==> src/rtl/id_ex_stage.sv <==
// ============================================================================
// Module      : id_ex_stage
// Description : ID/EX pipeline register with ALU-op decode, EX/MEM and MEM/WB
//               operand forwarding, and load-use hazard detection.
// Revision    : 1.0 - initial release
// ============================================================================
`default_nettype none

module id_ex_stage #(
    parameter int DATA_W = 32,
    parameter int REG_W  = 5
) (
    input  logic              clk,
    input  logic              rst,
    input  logic              stall,
    input  logic              flush,
    input  logic              id_valid,
    input  logic [DATA_W-1:0] id_rs_data,
    input  logic [DATA_W-1:0] id_rt_data,
    input  logic [DATA_W-1:0] id_imm,
    input  logic [REG_W-1:0]  id_rs,
    input  logic [REG_W-1:0]  id_rt,
    input  logic [REG_W-1:0]  id_rd,
    input  logic [1:0]        id_alu_class,
    input  logic [5:0]        id_funct,
    input  logic              id_alu_src,
    input  logic              id_reg_dst,
    input  logic              id_reg_write,
    input  logic              id_mem_read,
    input  logic              id_mem_write,
    input  logic              id_mem_to_reg,
    input  logic              id_branch,
    input  logic              exmem_reg_write,
    input  logic [REG_W-1:0]  exmem_rd,
    input  logic [DATA_W-1:0] exmem_result,
    input  logic              memwb_reg_write,
    input  logic [REG_W-1:0]  memwb_rd,
    input  logic [DATA_W-1:0] memwb_result,
    output logic [DATA_W-1:0] alu_a,
    output logic [DATA_W-1:0] alu_b,
    output logic [3:0]        alu_op,
    output logic [DATA_W-1:0] store_data,
    output logic              ex_valid,
    output logic [REG_W-1:0]  ex_write_reg,
    output logic              ex_reg_write,
    output logic              ex_mem_read,
    output logic              ex_mem_write,
    output logic              ex_mem_to_reg,
    output logic              ex_branch,
    output logic              ex_illegal,
    output logic              load_use_hazard
);

    localparam logic [3:0] c_alu_and = 4'b0000;
    localparam logic [3:0] c_alu_or  = 4'b0001;
    localparam logic [3:0] c_alu_add = 4'b0010;
    localparam logic [3:0] c_alu_cmp = 4'b0101;
    localparam logic [3:0] c_alu_sub = 4'b0110;
    localparam logic [3:0] c_alu_slt = 4'b0111;
    localparam logic [3:0] c_alu_nor = 4'b1100;

    logic              r_valid;
    logic              r_reg_write;
    logic              r_mem_read;
    logic              r_mem_write;
    logic              r_mem_to_reg;
    logic              r_branch;
    logic              r_alu_src;
    logic              r_illegal;
    logic [3:0]        r_alu_op;
    logic [REG_W-1:0]  r_write_reg;
    logic [REG_W-1:0]  r_rs;
    logic [REG_W-1:0]  r_rt;
    logic [DATA_W-1:0] r_rs_data;
    logic [DATA_W-1:0] r_rt_data;
    logic [DATA_W-1:0] r_imm;

    logic [3:0]        w_alu_op;
    logic              w_illegal;
    logic [DATA_W-1:0] w_fwd_rs;
    logic [DATA_W-1:0] w_fwd_rt;

    always_comb begin
        w_alu_op  = c_alu_add;
        w_illegal = 1'b0;
        case (id_alu_class)
            2'b00:   w_alu_op = c_alu_add;
            2'b01:   w_alu_op = c_alu_cmp;
            2'b11:   w_alu_op = c_alu_or;
            default: begin
                case (id_funct)
                    6'b100000: w_alu_op = c_alu_add;
                    6'b100010: w_alu_op = c_alu_sub;
                    6'b100100: w_alu_op = c_alu_and;
                    6'b100101: w_alu_op = c_alu_or;
                    6'b100111: w_alu_op = c_alu_nor;
                    6'b101010: w_alu_op = c_alu_slt;
                    default: begin
                        w_alu_op  = c_alu_add;
                        w_illegal = 1'b1;
                    end
                endcase
            end
        endcase
    end

    // An invalid ID slot is captured exactly like a flush bubble.
    always_ff @(posedge clk) begin
        if (rst || flush || (!stall && !id_valid)) begin
            r_valid      <= 1'b0;
            r_reg_write  <= 1'b0;
            r_mem_read   <= 1'b0;
            r_mem_write  <= 1'b0;
            r_mem_to_reg <= 1'b0;
            r_branch     <= 1'b0;
            r_alu_src    <= 1'b0;
            r_illegal    <= 1'b0;
            r_alu_op     <= 4'b0000;
            r_write_reg  <= '0;
            r_rs         <= '0;
            r_rt         <= '0;
            r_rs_data    <= '0;
            r_rt_data    <= '0;
            r_imm        <= '0;
        end else if (!stall) begin
            r_valid      <= 1'b1;
            r_reg_write  <= id_reg_write;
            r_mem_read   <= id_mem_read;
            r_mem_write  <= id_mem_write;
            r_mem_to_reg <= id_mem_to_reg;
            r_branch     <= id_branch;
            r_alu_src    <= id_alu_src;
            r_illegal    <= w_illegal;
            r_alu_op     <= w_alu_op;
            r_write_reg  <= id_reg_dst ? id_rd : id_rt;
            r_rs         <= id_rs;
            r_rt         <= id_rt;
            r_rs_data    <= id_rs_data;
            r_rt_data    <= id_rt_data;
            r_imm        <= id_imm;
        end
    end

    // The younger EX/MEM result shadows MEM/WB; register 0 always reads its own data.
    function automatic logic [DATA_W-1:0] fwd_sel(
        input logic [REG_W-1:0]  idx,
        input logic [DATA_W-1:0] reg_val,
        input logic              em_we,
        input logic [REG_W-1:0]  em_rd,
        input logic [DATA_W-1:0] em_val,
        input logic              mw_we,
        input logic [REG_W-1:0]  mw_rd,
        input logic [DATA_W-1:0] mw_val
    );
        if (em_we && (em_rd != '0) && (em_rd == idx))
            return em_val;
        else if (mw_we && (mw_rd != '0) && (mw_rd == idx))
            return mw_val;
        else
            return reg_val;
    endfunction

    assign w_fwd_rs = fwd_sel(r_rs, r_rs_data, exmem_reg_write, exmem_rd, exmem_result,
                              memwb_reg_write, memwb_rd, memwb_result);
    assign w_fwd_rt = fwd_sel(r_rt, r_rt_data, exmem_reg_write, exmem_rd, exmem_result,
                              memwb_reg_write, memwb_rd, memwb_result);

    assign alu_a         = w_fwd_rs;
    assign store_data    = w_fwd_rt;
    assign alu_b         = r_alu_src ? r_imm : w_fwd_rt;
    assign alu_op        = r_alu_op;
    assign ex_valid      = r_valid;
    assign ex_write_reg  = r_write_reg;
    assign ex_reg_write  = r_reg_write;
    assign ex_mem_read   = r_mem_read;
    assign ex_mem_write  = r_mem_write;
    assign ex_mem_to_reg = r_mem_to_reg;
    assign ex_branch     = r_branch;
    assign ex_illegal    = r_illegal;

    assign load_use_hazard = r_valid & r_mem_read & (r_write_reg != '0) &
                             ((r_write_reg == id_rs) | (r_write_reg == id_rt));

endmodule

`default_nettype wire

==> config.mk <==
export PLATFORM = ihp-sg13g2
export DESIGN_NAME = id_ex_stage
export DESIGN_NICKNAME = d
export VERILOG_FILES = /design/src/rtl/id_ex_stage.sv
export SDC_FILE = /design/constraint.sdc
export NUM_CORES = 1
export LEC_CHECK = 0
export BUFFER_PORTS_ARGS = -buffer_cell sg13g2_buf_2
export CAP_MARGIN = 10
export CORE_UTILIZATION = 30
export DETAILED_ROUTE_END_ITERATION = 10
export PLACE_DENSITY = 0.53
export SLEW_MARGIN = 20
export SYNTH_ARGS = -nofsm -noshare
export SYNTH_HDL_FRONTEND = slang
export SYNTH_SLANG_ARGS = --single-unit
==> constraint.sdc <==
create_clock -name clk -period 1.9 [get_ports clk]
set_clock_uncertainty 0.15 [all_clocks]
set_input_delay 0.095 -clock clk [delete_from_list [all_inputs] [get_ports clk]]
set_output_delay 0.095 -clock clk [all_outputs]
set_load 0.03 [all_outputs]
==> ihp-sg13g2_excerpts/config.mk <==
# From ihp-sg13g2/config.mk (excerpt)
# The design's config.mk overrides what is set with ?=.
export DONT_USE_CELLS += \
sg13g2_lgcp_1 \
sg13g2_sighold \
sg13g2_slgcp_1 \
sg13g2_dfrbp_2
export IO_PLACER_V ?= Metal2
export IO_PLACER_H ?= Metal3
export CORE_MARGIN ?= 17.5
export PLACE_DENSITY ?= 0.65
export MIN_ROUTING_LAYER    ?= Metal2
export MAX_ROUTING_LAYER    ?= Metal5
==> ihp-sg13g2_excerpts/tech.lef <==
# From ihp-sg13g2/lef/sg13g2_tech.lef (excerpt)
LAYER Metal1
  TYPE ROUTING ;
  DIRECTION HORIZONTAL ;
  PITCH 0.42 ;
  WIDTH 0.16 ;
END Metal1
LAYER Metal2
  TYPE ROUTING ;
  DIRECTION VERTICAL ;
  PITCH 0.48 ;
  WIDTH 0.20 ;
END Metal2
LAYER Metal3
  TYPE ROUTING ;
  DIRECTION HORIZONTAL ;
  PITCH 0.42 ;
  WIDTH 0.20 ;
END Metal3
LAYER Metal4
  TYPE ROUTING ;
  DIRECTION VERTICAL ;
  PITCH 0.48 ;
  WIDTH 0.20 ;
END Metal4
LAYER Metal5
  TYPE ROUTING ;
  DIRECTION HORIZONTAL ;
  PITCH 0.42 ;
  WIDTH 0.20 ;
END Metal5
# From ihp-sg13g2/lef/sg13g2_stdcell.lef (excerpt)
SITE CoreSite
  CLASS CORE ;
  SIZE 0.48 BY 3.78 ;
END CoreSite
==> ihp-sg13g2_excerpts/setRC.tcl <==
# From ihp-sg13g2/setRC.tcl (excerpt)
# kohm/um and pF/um, for estimates until the routed wires are extracted.
set_layer_rc -layer Metal2 -resistance 2.53519E-03 -capacitance 1.69121E-04
set_layer_rc -layer Metal3 -resistance 1.54329E-03 -capacitance 1.82832E-04
set_layer_rc -layer Metal4 -resistance 6.31424E-04 -capacitance 1.66454E-04
set_layer_rc -layer Metal5 -resistance 6.84051E-04 -capacitance 8.57431E-05
set_wire_rc -signal -resistance 2.07259E-03 -capacitance 1.73072E-04
set_wire_rc -clock -resistance 2.48603E-03 -capacitance 1.44812E-04
==> ihp-sg13g2_excerpts/cells.lib <==
/* An excerpt, not the whole library; the values are those that the flow read. It holds, for a
   selection of cell families, the type with the most instances after synthesis of run 1. It also
   covers part of the worst setup path after layout of run 1. Some of that path's arcs have their
   delay table, in full. Further tables are examples, with their first few index points only. Other
   cells, attributes and tables are omitted. */
/* ihp-sg13g2/lib/sg13g2_stdcell_typ_1p20V_25C.lib */
library (sg13g2_stdcell_typ_1p20V_25C) {
  delay_model : table_lookup;
  capacitive_load_unit (1,pf);
  leakage_power_unit : "1pW";
  time_unit : "1ns";
  voltage_unit : "1V";
  input_threshold_pct_fall : 50;
  input_threshold_pct_rise : 50;
  nom_temperature : 25;
  nom_voltage : 1.2;
  output_threshold_pct_fall : 50;
  output_threshold_pct_rise : 50;
  slew_lower_threshold_pct_fall : 20;
  slew_lower_threshold_pct_rise : 20;
  slew_upper_threshold_pct_fall : 80;
  slew_upper_threshold_pct_rise : 80;
  operating_conditions (sg13g2_stdcell_typ_1p20V_25C) {
    process : 1;
    temperature : 25;
    voltage : 1.2;
  }
  power_lut_template (POWER_7x7ds1) {
    variable_1 : input_transition_time;
    variable_2 : total_output_net_capacitance;
  }
  lu_table_template (TIMING_DELAY_7x7ds1) {
    variable_1 : input_net_transition;
    variable_2 : total_output_net_capacitance;
  }
  power_lut_template (passive_POWER_7x1ds1) {
    variable_1 : input_transition_time;
  }
  cell (sg13g2_a21oi_1) {
    area : 9.072;
    cell_leakage_power : 114.477;
    pin (Y) {
      direction : "output";
      function : "!((A1*A2)+B1)";
    }
    pin (A1) {
      direction : "input";
      capacitance : 0.00301392;
      rise_capacitance : 0.00298592;
      fall_capacitance : 0.00304192;
    }
    pin (A2) {
      direction : "input";
      capacitance : 0.00304949;
      rise_capacitance : 0.00309582;
      fall_capacitance : 0.00300316;
    }
    pin (B1) {
      direction : "input";
      capacitance : 0.00287829;
      rise_capacitance : 0.0029488;
      fall_capacitance : 0.00280779;
    }
  }
  cell (sg13g2_buf_1) {
    area : 7.2576;
    cell_leakage_power : 110.317;
    pin (X) {
      direction : "output";
      function : "A";
    }
    pin (A) {
      direction : "input";
      capacitance : 0.00226339;
      rise_capacitance : 0.00229273;
      fall_capacitance : 0.00223405;
    }
  }
  cell (sg13g2_buf_8) {
    area : 23.5872;
    pin (X) {
      direction : "output";
      function : "A";
      timing () {
        related_pin : "A";
        timing_sense : positive_unate;
        timing_type : combinational;
        cell_rise (TIMING_DELAY_7x7ds1) {
          index_1 ("0.0186, 0.0966, 0.174, 0.3294, 0.6408, 1.263, 2.5074");
          index_2 ("0.001, 0.1872, 0.312, 0.5184, 0.864, 1.44, 2.4");
          values ( \
            "0.0558704, 0.128711, 0.172578, 0.244419, 0.365035, 0.565099, 0.898737", \
            "0.0936785, 0.167695, 0.211413, 0.283443, 0.403843, 0.604508, 0.938082", \
            "0.118276, 0.194256, 0.23788, 0.309986, 0.430223, 0.630608, 0.964049", \
            "0.153844, 0.234287, 0.277558, 0.348997, 0.468887, 0.668695, 1.00243", \
            "0.202884, 0.292883, 0.335451, 0.406911, 0.526009, 0.725633, 1.05896", \
            "0.269509, 0.377137, 0.419155, 0.489546, 0.608051, 0.806617, 1.13888", \
            "0.359444, 0.487487, 0.536873, 0.606497, 0.725066, 0.923544, 1.25452" \
          );
        }
      }
    }
    pin (A) {
      direction : "input";
      capacitance : 0.00856578;
      rise_capacitance : 0.00870885;
      fall_capacitance : 0.00842272;
    }
  }
  cell (sg13g2_dfrbpq_1) {
    area : 48.9888;
    cell_leakage_power : 510.516;
    pin (Q) {
      direction : "output";
      function : "IQ";
    }
    pin (CLK) {
      direction : "input";
      capacitance : 0.00276968;
      rise_capacitance : 0.00296935;
      fall_capacitance : 0.00253673;
      internal_power () {
        rise_power (passive_POWER_7x1ds1) {
          index_1 ("0.0186, 0.0966, 0.174");
          values ( \
            "0.0110468, 0.0106605, 0.0106869" \
          );
        }
      }
    }
    pin (D) {
      direction : "input";
      capacitance : 0.00141962;
      rise_capacitance : 0.00140953;
      fall_capacitance : 0.00142972;
    }
    pin (RESET_B) {
      direction : "input";
      capacitance : 0.00508666;
      rise_capacitance : 0.00509659;
      fall_capacitance : 0.00507838;
    }
    ff (IQ,IQN) {
      clear : "RESET_B'";
      clocked_on : "CLK";
      next_state : "D";
    }
  }
  cell (sg13g2_mux2_1) {
    area : 18.144;
    cell_leakage_power : 246.339;
    pin (X) {
      direction : "output";
      function : "(!S*A0)+(S*A1)";
      internal_power () {
        related_pin : "S";
        rise_power (POWER_7x7ds1) {
          index_1 ("0.0186, 0.0966");
          index_2 ("0.001, 0.0234, 0.039");
          values ( \
            "0.00907677, 0.00945737, 0.00948487", \
            "0.00898543, 0.00934673, 0.00940513" \
          );
        }
      }
    }
    pin (A0) {
      direction : "input";
      capacitance : 0.00278055;
      rise_capacitance : 0.00282301;
      fall_capacitance : 0.00273808;
    }
    pin (A1) {
      direction : "input";
      capacitance : 0.00288461;
      rise_capacitance : 0.0029269;
      fall_capacitance : 0.00284232;
    }
    pin (S) {
      direction : "input";
      capacitance : 0.00505031;
      rise_capacitance : 0.00509659;
      fall_capacitance : 0.00500403;
    }
  }
  cell (sg13g2_nor2_1) {
    area : 7.2576;
    cell_leakage_power : 82.9235;
    pin (Y) {
      direction : "output";
      function : "!(A+B)";
    }
    pin (A) {
      direction : "input";
      capacitance : 0.00304068;
      rise_capacitance : 0.00301218;
      fall_capacitance : 0.00306918;
    }
    pin (B) {
      direction : "input";
      capacitance : 0.00291906;
      rise_capacitance : 0.00299277;
      fall_capacitance : 0.00284534;
    }
  }
  cell (sg13g2_nor4_2) {
    area : 21.7728;
    pin (Y) {
      direction : "output";
      function : "!(A+B+C+D)";
      timing () {
        related_pin : "B";
        timing_sense : negative_unate;
        timing_type : combinational;
        cell_rise (TIMING_DELAY_7x7ds1) {
          index_1 ("0.0186, 0.0966, 0.174, 0.3294, 0.6408, 1.263, 2.5074");
          index_2 ("0.001, 0.0468, 0.078, 0.1296, 0.216, 0.36, 0.6");
          values ( \
            "0.106402, 0.381209, 0.565723, 0.870422, 1.38039, 2.23012, 3.64633", \
            "0.131772, 0.407908, 0.592791, 0.898184, 1.40872, 2.25888, 3.6756", \
            "0.148284, 0.429142, 0.614416, 0.91995, 1.43094, 2.28123, 3.69725", \
            "0.171035, 0.469407, 0.655678, 0.961455, 1.47611, 2.32276, 3.73989", \
            "0.198486, 0.541047, 0.735455, 1.04524, 1.55715, 2.40812, 3.82583", \
            "0.229612, 0.652975, 0.869757, 1.19948, 1.724, 2.5772, 3.99471", \
            "0.283305, 0.82364, 1.08197, 1.45514, 2.02385, 2.90841, 4.33699" \
          );
        }
      }
    }
    pin (A) {
      direction : "input";
      capacitance : 0.00575888;
      rise_capacitance : 0.00569235;
      fall_capacitance : 0.0058254;
    }
    pin (B) {
      direction : "input";
      capacitance : 0.00571716;
      rise_capacitance : 0.00569981;
      fall_capacitance : 0.0057345;
    }
    pin (C) {
      direction : "input";
      capacitance : 0.00567206;
      rise_capacitance : 0.00570015;
      fall_capacitance : 0.00564397;
    }
    pin (D) {
      direction : "input";
      capacitance : 0.00553397;
      rise_capacitance : 0.00571868;
      fall_capacitance : 0.00534926;
    }
  }
}
* Use of the excerpt's cells after synthesis of run 1
** Cells by type
- a21oi_1 :: number 146, total area 1324.5 um^2
- dfrbpq_1 :: number 123, total area 6025.6 um^2
- nor2_1 :: number 123, total area 892.7 um^2
- buf_1 :: number 79, total area 573.4 um^2
- mux2_1 :: number 77, total area 1397.1 um^2
- nor4_2 :: number 2, total area 43.5 um^2
- types not in the excerpt (22) :: number 420, total area 4021.5 um^2
- total :: number 970, total area 14278.3 um^2

* Slew, load and delay along the final worst setup path of run 1
Extracted parasitics: loads include the wires, and delays are computed at the effective capacitance, not at the whole load.
** Start of the path
- Path kind :: register -> output
- Clock arrival at the launching flip-flop :: 0.3646 ns
** Arcs
- dfrbpq_2 :: arc CLK -> Q, edges rise -> fall, input wire delay 0.0000 ns, input slew 0.0237 ns, fanout 3, load 0.0223 pF, arc delay 0.1979 ns, arrival at the output 0.5625 ns
- xor2_1 :: arc B -> X, edges fall -> fall, input wire delay 0.0006 ns, input slew 0.0468 ns, fanout 2, load 0.0191 pF, arc delay 0.1417 ns, arrival at the output 0.7048 ns
- nor4_2 :: arc B -> Y, edges fall -> rise, input wire delay 0.0004 ns, input slew 0.1288 ns, fanout 2, load 0.0160 pF, arc delay 0.2296 ns, arrival at the output 0.9348 ns
- buf_8 :: arc A -> X, edges rise -> rise, input wire delay 0.0001 ns, input slew 0.2018 ns, fanout 5, load 0.0598 pF, arc delay 0.1484 ns, arrival at the output 1.0833 ns
- buf_16 :: arc A -> X, edges rise -> rise, input wire delay 0.0016 ns, input slew 0.0483 ns, fanout 5, load 0.0340 pF, arc delay 0.0768 ns, arrival at the output 1.1617 ns
- buf_16 :: arc A -> X, edges rise -> rise, input wire delay 0.0005 ns, input slew 0.0235 ns, fanout 7, load 0.0283 pF, arc delay 0.0637 ns, arrival at the output 1.2259 ns
- and3_1 :: arc A -> X, edges rise -> rise, input wire delay 0.0004 ns, input slew 0.0210 ns, fanout 1, load 0.0036 pF, arc delay 0.0997 ns, arrival at the output 1.3259 ns
- a221oi_1 :: arc C1 -> Y, edges rise -> fall, input wire delay 0.0000 ns, input slew 0.0338 ns, fanout 1, load 0.0039 pF, arc delay 0.0372 ns, arrival at the output 1.3631 ns
- buf_2 :: arc A -> X, edges fall -> fall, input wire delay 0.0000 ns, input slew 0.0763 ns, fanout 2, load 0.0177 pF, arc delay 0.1105 ns, arrival at the output 1.4737 ns
- o21ai_1 :: arc A2 -> Y, edges fall -> rise, input wire delay 0.0004 ns, input slew 0.0403 ns, fanout 1, load 0.0044 pF, arc delay 0.0908 ns, arrival at the output 1.5649 ns
- buf_2 :: arc A -> X, edges rise -> rise, input wire delay 0.0000 ns, input slew 0.0806 ns, fanout 1, load 0.0350 pF, arc delay 0.1382 ns, arrival at the output 1.7031 ns
** At the end point
- Arrival :: 1.7036 ns
- Data required time :: 1.6550 ns
- Setup slack :: -0.0486 ns

==> flow_metrics.env, run 1 <==
export IMPL_result_of_the_run="finished with violations"
export IMPL_failed_checks="max-fanout violations, negative setup slack"
export IMPL_fp_dieH_um=253
export IMPL_pins_over_their_fanout_limit=1
export IMPL_timing_final_setup_violations=23
export IMPL_hp_class="input port to flip-flop"
export IMPL_cts_max_path_buffers=3
export IMPL_antenna_violations_before_repair=0
export IMPL_detailedRoute_firstPassIterationCount=5
export IMPL_fmax_mhz=513
export IMPL_r2r_end="ex_illegal"
export IMPL_cts_htree_levels=5
export IMPL_yosys_warnings=1
export IMPL_post_place_cells=1455
export IMPL_yosys_most_used_dff="sg13g2_dfrbpq_1"
export IMPL_final_nets=1887
export IMPL_max_slew_margin_pct=89.8
export IMPL_clkTransAtPathRegs_ns=0.02
export IMPL_final_period_util_pct=103
export IMPL_insertedDiodeCount=0
export IMPL_worstPathMaxFanout=7
export IMPL_worstReg2RegStart="ex_illegal"
export IMPL_reg2reg_slack_ns=0.92
export IMPL_worst_skew_pair_latency_ns=0.36
export IMPL_boundaryPins=320
export IMPL_worst_slack_setup_final_ns=-0.0487
export IMPL_core_area_um2=46800
export IMPL_yosys_top_cells_area="sg13g2_dfrbpq_1 (42%), sg13g2_mux2_1 (9.8%), sg13g2_a21oi_1 (9.3%), sg13g2_nor2b_1 (7.5%), sg13g2_nor2_1 (6.3%)"
export IMPL_cts_tree="built"
export IMPL_clkSinkCount=123
export IMPL_yosys_top_cells_count="sg13g2_a21oi_1 (146), sg13g2_dfrbpq_1 (123), sg13g2_nor2_1 (123)"
export IMPL_drive_above_1_share_pct=27.2
export IMPL_stdcell_count=1683
export IMPL_areaGrowthSynthToFinish_pct=66.4
export IMPL_detailedPlace_worstSlack_ns=0.0402
export IMPL_max_slew_worst_pin_slew_ns=0.255
export IMPL_number_of_global_route_vias_before_repair=9292
export IMPL_crit_end="alu_b[27]"
export IMPL_vias=8923
export IMPL_grt_start_max_net_pins=17
export IMPL_vias_per_cell=5.30
export IMPL_syn_area_um2=14300
export IMPL_setup_total_negative_slack_ns=-0.539
export IMPL_fp_row_count=57
export IMPL_timing_max_cap_violations=0
export IMPL_min_period_ns=1.95
export IMPL_post_synth_inst_count=970
export IMPL_detail_route_wirelength_um=48400
export IMPL_crit_start="r_rt[4]"
export IMPL_synth_area_leader_cell="sg13g2_dfrbpq_1"
export IMPL_worst_r2r_cell_count=3
export IMPL_floorplan_initialDensity_pct=30.5
export IMPL_synth_most_common_cell="sg13g2_a21oi_1"
export IMPL_vdd_ir_drop_worst_mv=11.5
export IMPL_yosys_area_top_type_share_pct=42.2
export IMPL_worst_endpoint_required_ns=1.65
export IMPL_syn_area_per_cell_um2=14.7
export IMPL_first_iter_violations=435
export IMPL_remaining_drc_errors=0
export IMPL_synth_seq_cells=123
export IMPL_cp_arrival_ns=1.70
export IMPL_floorplan_tapcells=0
export IMPL_reg_top3="r_imm x32, r_rs_data x32, r_rt_data x32"
export IMPL_gpl_final_weighted_congestion=0.575
export IMPL_synth_lib_cells_used_distinct=28
export IMPL_cts_made_buffers=49
export IMPL_crit_path_start_kind="flip-flop"
export IMPL_synth_seq_area_share_pct=42.2
export IMPL_p_per_area_nw_per_um2=349
export IMPL_dp_hpwl_um=38700
export IMPL_fp_dieArea_um2=64100
export IMPL_setup_worst_path_class="flip-flop to primary output"
export IMPL_setup_worst_path_end_class="primary output"
export IMPL_wl_per_cell_um=28.8
export IMPL_finalHoldViolations=0
export IMPL_grt_overflow=0
export IMPL_finalMaxSlewViolations=0
export IMPL_placement_io_buffers=319
export IMPL_rsz0062_at_grt="true"
export IMPL_die_width_um=253
export IMPL_global_route_total_usage_across_every_layer_pct=9.60
export IMPL_clockRootBuffer="sg13g2_buf_8"
export IMPL_total_leakage_power_nw=1640
export IMPL_grt_first_pass_wirelength_um=69200
export IMPL_detail_route_antenna_nets=0
==> critical path, cell delays in order, from the launching register on <==
cell and delay, ns:
sg13g2_dfrbpq_2 0.20, sg13g2_xor2_1 0.14, sg13g2_nor4_2 0.23, sg13g2_buf_8 0.15, sg13g2_buf_16 0.08, sg13g2_buf_16 0.06
sg13g2_and3_1 0.10, sg13g2_a221oi_1 0.04, sg13g2_buf_2 0.11, sg13g2_o21ai_1 0.09, sg13g2_buf_2 0.14
==> placed cells by master, fill, tap and decap left out, drive strengths merged <==
cell,instances
nand3,6
a221oi,22
and3,19
a21o,13
tiehi,123
nand4,1
nor2,123
xnor2,11
or2,2
nand2b,8
nand3b,1
dlygate4sd3,140
inv,58
buf,531
o21ai,41
mux2,77
xor2,17
and4,1
a22oi,27
nand2,45
and2,2
dfrbpq,123
nor4,21
a21oi,146
nor2b,118
nor3,7
==> metal layers <==
metal / vias up / GRT usage, % / routed length, um
Metal1: 4702 / - / -
Metal2: 4022 / 23.3 / 25500
Metal3: 199 / 15.7 / 21600
Metal4: 0 / 0.162 / 1420
Metal5: - / 0 / 0
==> cell families after synthesis <==
logic type	count (synthesis)	synth area share, %
buf+inv	138	6.46
mux	77	9.78
other cells	1	0.0508
compound gates	249	17.3
simple gates	354	21.3
flops	123	42.2
xor+xnor	28	2.85
==> per-stage QoR <==
step	area [um2]	hold slack [ns]	util, %	power, mW
finish	23800	0.0240	50.7	8.30
global route	23800	0.0285	50.7	8.57
CTS	23000	0.0111	49.1	8.29
detailed placement	18400	0.153	39.3	4.47
global placement	18400	0.151	39.3	4.46
floorplan	15200	0.103	-	4.09
==> power by group <==
part	total (mW)	internal (mW)	switching [mW]
logic	1.13	0.606	0.525
registers	3.62	3.59	0.0301
clock network	3.55	2.50	1.05
total	8.30	6.70	1.60
==> cell type report <==
class,instances,area (um2)
flip-flops and latches,123,6040
inverters,53,288
clock buffers,49,1500
repair buffers,622,7640
multi-input cells,708,7370
fillers,2786,23100
clock inverters,5,27.2
tie cells,123,893
==> what timing repair did <==
item	CTS	global route
resized for setup	103	86
endpoints found under the setup margin	95	95
setup buffers	23	12
endpoints found under the hold margin	122	0
pin swaps	55	18
hold buffers	140	0
==> how the worst min path moves through the flow <==
stage,startpoint,to,slack (ns),cells past startpoint
final,stall,r_rt_data[29],0.02,4
after global routing,stall,r_rt_data[29],0.03,4
after CTS,stall,r_rt_data[29],0.01,4
after detailed placement,r_rt_data[11],r_rt_data[11],0.15,2
after global placement,r_rs_data[16],r_rs_data[16],0.15,2
after floorplan,id_branch,ex_branch,0.10,3
No activity file was read; power rests on OpenSTA's default activity.
==> run 2: changes to the inputs <==
- GPL_ROUTABILITY_DRIVEN: default -> 1
- SKIP_CTS_REPAIR_TIMING: default -> 1
==> flow_metrics.env, run 2 (synthesis gave the netlist of run 1 again) <==
export IMPL_result_of_the_run="finished with violations"
export IMPL_failed_checks="max-fanout violations, negative setup slack"
export IMPL_worstReg2RegStart="alu_op[0]"
export IMPL_floorplan_tapcells=0
export IMPL_crit_start="r_rt[1]"
export IMPL_min_period_ns=2.01
export IMPL_vdd_ir_drop_worst_mv=11.4
export IMPL_cts_max_path_buffers=3
export IMPL_cts_made_buffers=49
export IMPL_fp_dieArea_um2=64100
export IMPL_die_width_um=253
export IMPL_worst_r2r_cell_count=3
export IMPL_drive_above_1_share_pct=27.9
export IMPL_global_route_total_usage_across_every_layer_pct=9.22
export IMPL_max_slew_margin_pct=89.7
export IMPL_crit_path_start_kind="flip-flop"
export IMPL_mostFrequentLayoutCell="sg13g2_buf_2"
export IMPL_hold_path_depth=6
export IMPL_worst_slack_setup_final_ns=-0.110
export IMPL_vias_per_cell=5.32
export IMPL_clockRootBuffer="sg13g2_buf_8"
export IMPL_fp_row_count=57
export IMPL_worstHoldStart="id_funct[2]"
export IMPL_cts_tree="built"
export IMPL_fmax_mhz=498
export IMPL_grt_overflow=0
export IMPL_detail_route_wirelength_um=48800
export IMPL_setup_worst_path_class="flip-flop to primary output"
export IMPL_timing_max_cap_violations=0
export IMPL_detailedPlace_worstSlack_ns=0.0402
export IMPL_worst_endpoint_required_ns=1.65
export IMPL_floorplan_initialDensity_pct=30.5
export IMPL_finalCoreUtilization_pct=51.6
export IMPL_timing_final_setup_violations=46
export IMPL_mostFrequentLayoutCells="sg13g2_buf_2 (286), sg13g2_dlygate4sd3_1 (140), sg13g2_a21oi_1 (139)"
export IMPL_power_total_mw=8.32
export IMPL_clkTransAtPathRegs_ns=0.02
export IMPL_number_of_global_route_vias_before_repair=8592
export IMPL_finalHoldViolations=0
export IMPL_fp_dieH_um=253
export IMPL_hp_class="input port to flip-flop"
export IMPL_final_period_util_pct=106
export IMPL_detail_route_antenna_nets=0
export IMPL_cts_htree_levels=5
export IMPL_grt_first_pass_wirelength_um=65300
export IMPL_max_slew_worst_pin_slew_ns=0.259
export IMPL_setup_worst_path_end_class="primary output"
export IMPL_areaGrowthSynthToFinish_pct=69.2
export IMPL_antenna_violations_before_repair=0
export IMPL_core_area_um2=46800
export IMPL_total_leakage_power_nw=1620
export IMPL_worstPathMaxFanout=8
export IMPL_vias=9021
export IMPL_placement_io_buffers=319
export IMPL_insertedDiodeCount=0
export IMPL_worst_skew_pair_latency_ns=0.36
export IMPL_pins_over_their_fanout_limit=1
export IMPL_grt_start_max_net_pins=17
export IMPL_n_fill_cell=2738
export IMPL_remaining_drc_errors=0
export IMPL_final_nets=1899
export IMPL_finalMaxSlewViolations=0
export IMPL_first_iter_violations=480
export IMPL_p_per_area_nw_per_um2=344
export IMPL_setup_total_negative_slack_ns=-1.36
export IMPL_detailedRoute_firstPassIterationCount=5
export IMPL_rsz0062_at_grt="true"
export IMPL_boundaryPins=320
export IMPL_dp_hpwl_um=38700
export IMPL_clkSinkCount=123
export IMPL_cp_arrival_ns=1.76
export IMPL_wl_per_cell_um=28.8
export IMPL_gpl_final_weighted_congestion=0.575
export IMPL_reg_top3="r_imm x32, r_rs_data x32, r_rt_data x32"
## run 2: worst max-delay path, cell delays in order, from the launching register on
cell and delay [ns]:
sg13g2_dfrbpq_2 0.19, sg13g2_or2_1 0.11, sg13g2_a221oi_1 0.14, sg13g2_buf_2 0.15, sg13g2_buf_2 0.09, sg13g2_buf_8 0.09
sg13g2_nand2_2 0.09, sg13g2_buf_1 0.16, sg13g2_o21ai_1 0.15, sg13g2_o21ai_1 0.10, sg13g2_buf_2 0.12
## run 2: power by group
| group | internal, mW | total (mW) | switching, mW |
|---|---|---|---|
| sequential | 3.59 | 3.62 | 0.0302 |
| combinational | 0.622 | 1.16 | 0.534 |
| clock | 2.50 | 3.54 | 1.04 |
| total | 6.71 | 8.32 | 1.61 |
## run 2: cell type report
class                   instances  area, um2  share of cell area [%]
repair buffers                634       7980                    33.0
multi-input cells             708       7430                    30.7
flip-flops and latches        123       6040                    25.0
clock buffers                  49       1500                    6.22
tie cells                     123        893                    3.69
inverters                      53        288                    1.19
clock inverters                 5       27.2                   0.113
## run 2: worst paths after layout
| check | to | slack (ns) |
|---|---|---|
| hold reg to reg | r_rt_data[16] | 0.16 |
| setup / recovery | alu_b[26] | -0.11 |
| setup reg to reg | alu_op[0] | 0.89 |
| hold / removal | alu_op[1] | 0.009 |
## run 2: stage by stage
| stage | hold slack, ns | instance area (um2) | instances |
|---|---|---|---|
| global placement | 0.151 | 18400 | 1455 |
| global route | 0.00673 | 24200 | 1695 |
| CTS | -0.229 | 20000 | 1509 |
| finish | 0.00947 | 24200 | 1695 |
| floorplan | 0.103 | 15200 | 1092 |
| detailed placement | 0.153 | 18400 | 1455 |
## run 2: per-layer routing
| metal | global-route usage [%] | vias to the layer above | wire, um |
|---|---|---|---|
| Metal4 | 0 | 0 | 1780 |
| Metal3 | 15.6 | 206 | 21500 |
| Metal2 | 21.9 | 4087 | 25500 |
| Metal1 | - | 4728 | - |
| Metal5 | 0 | - | 0 |
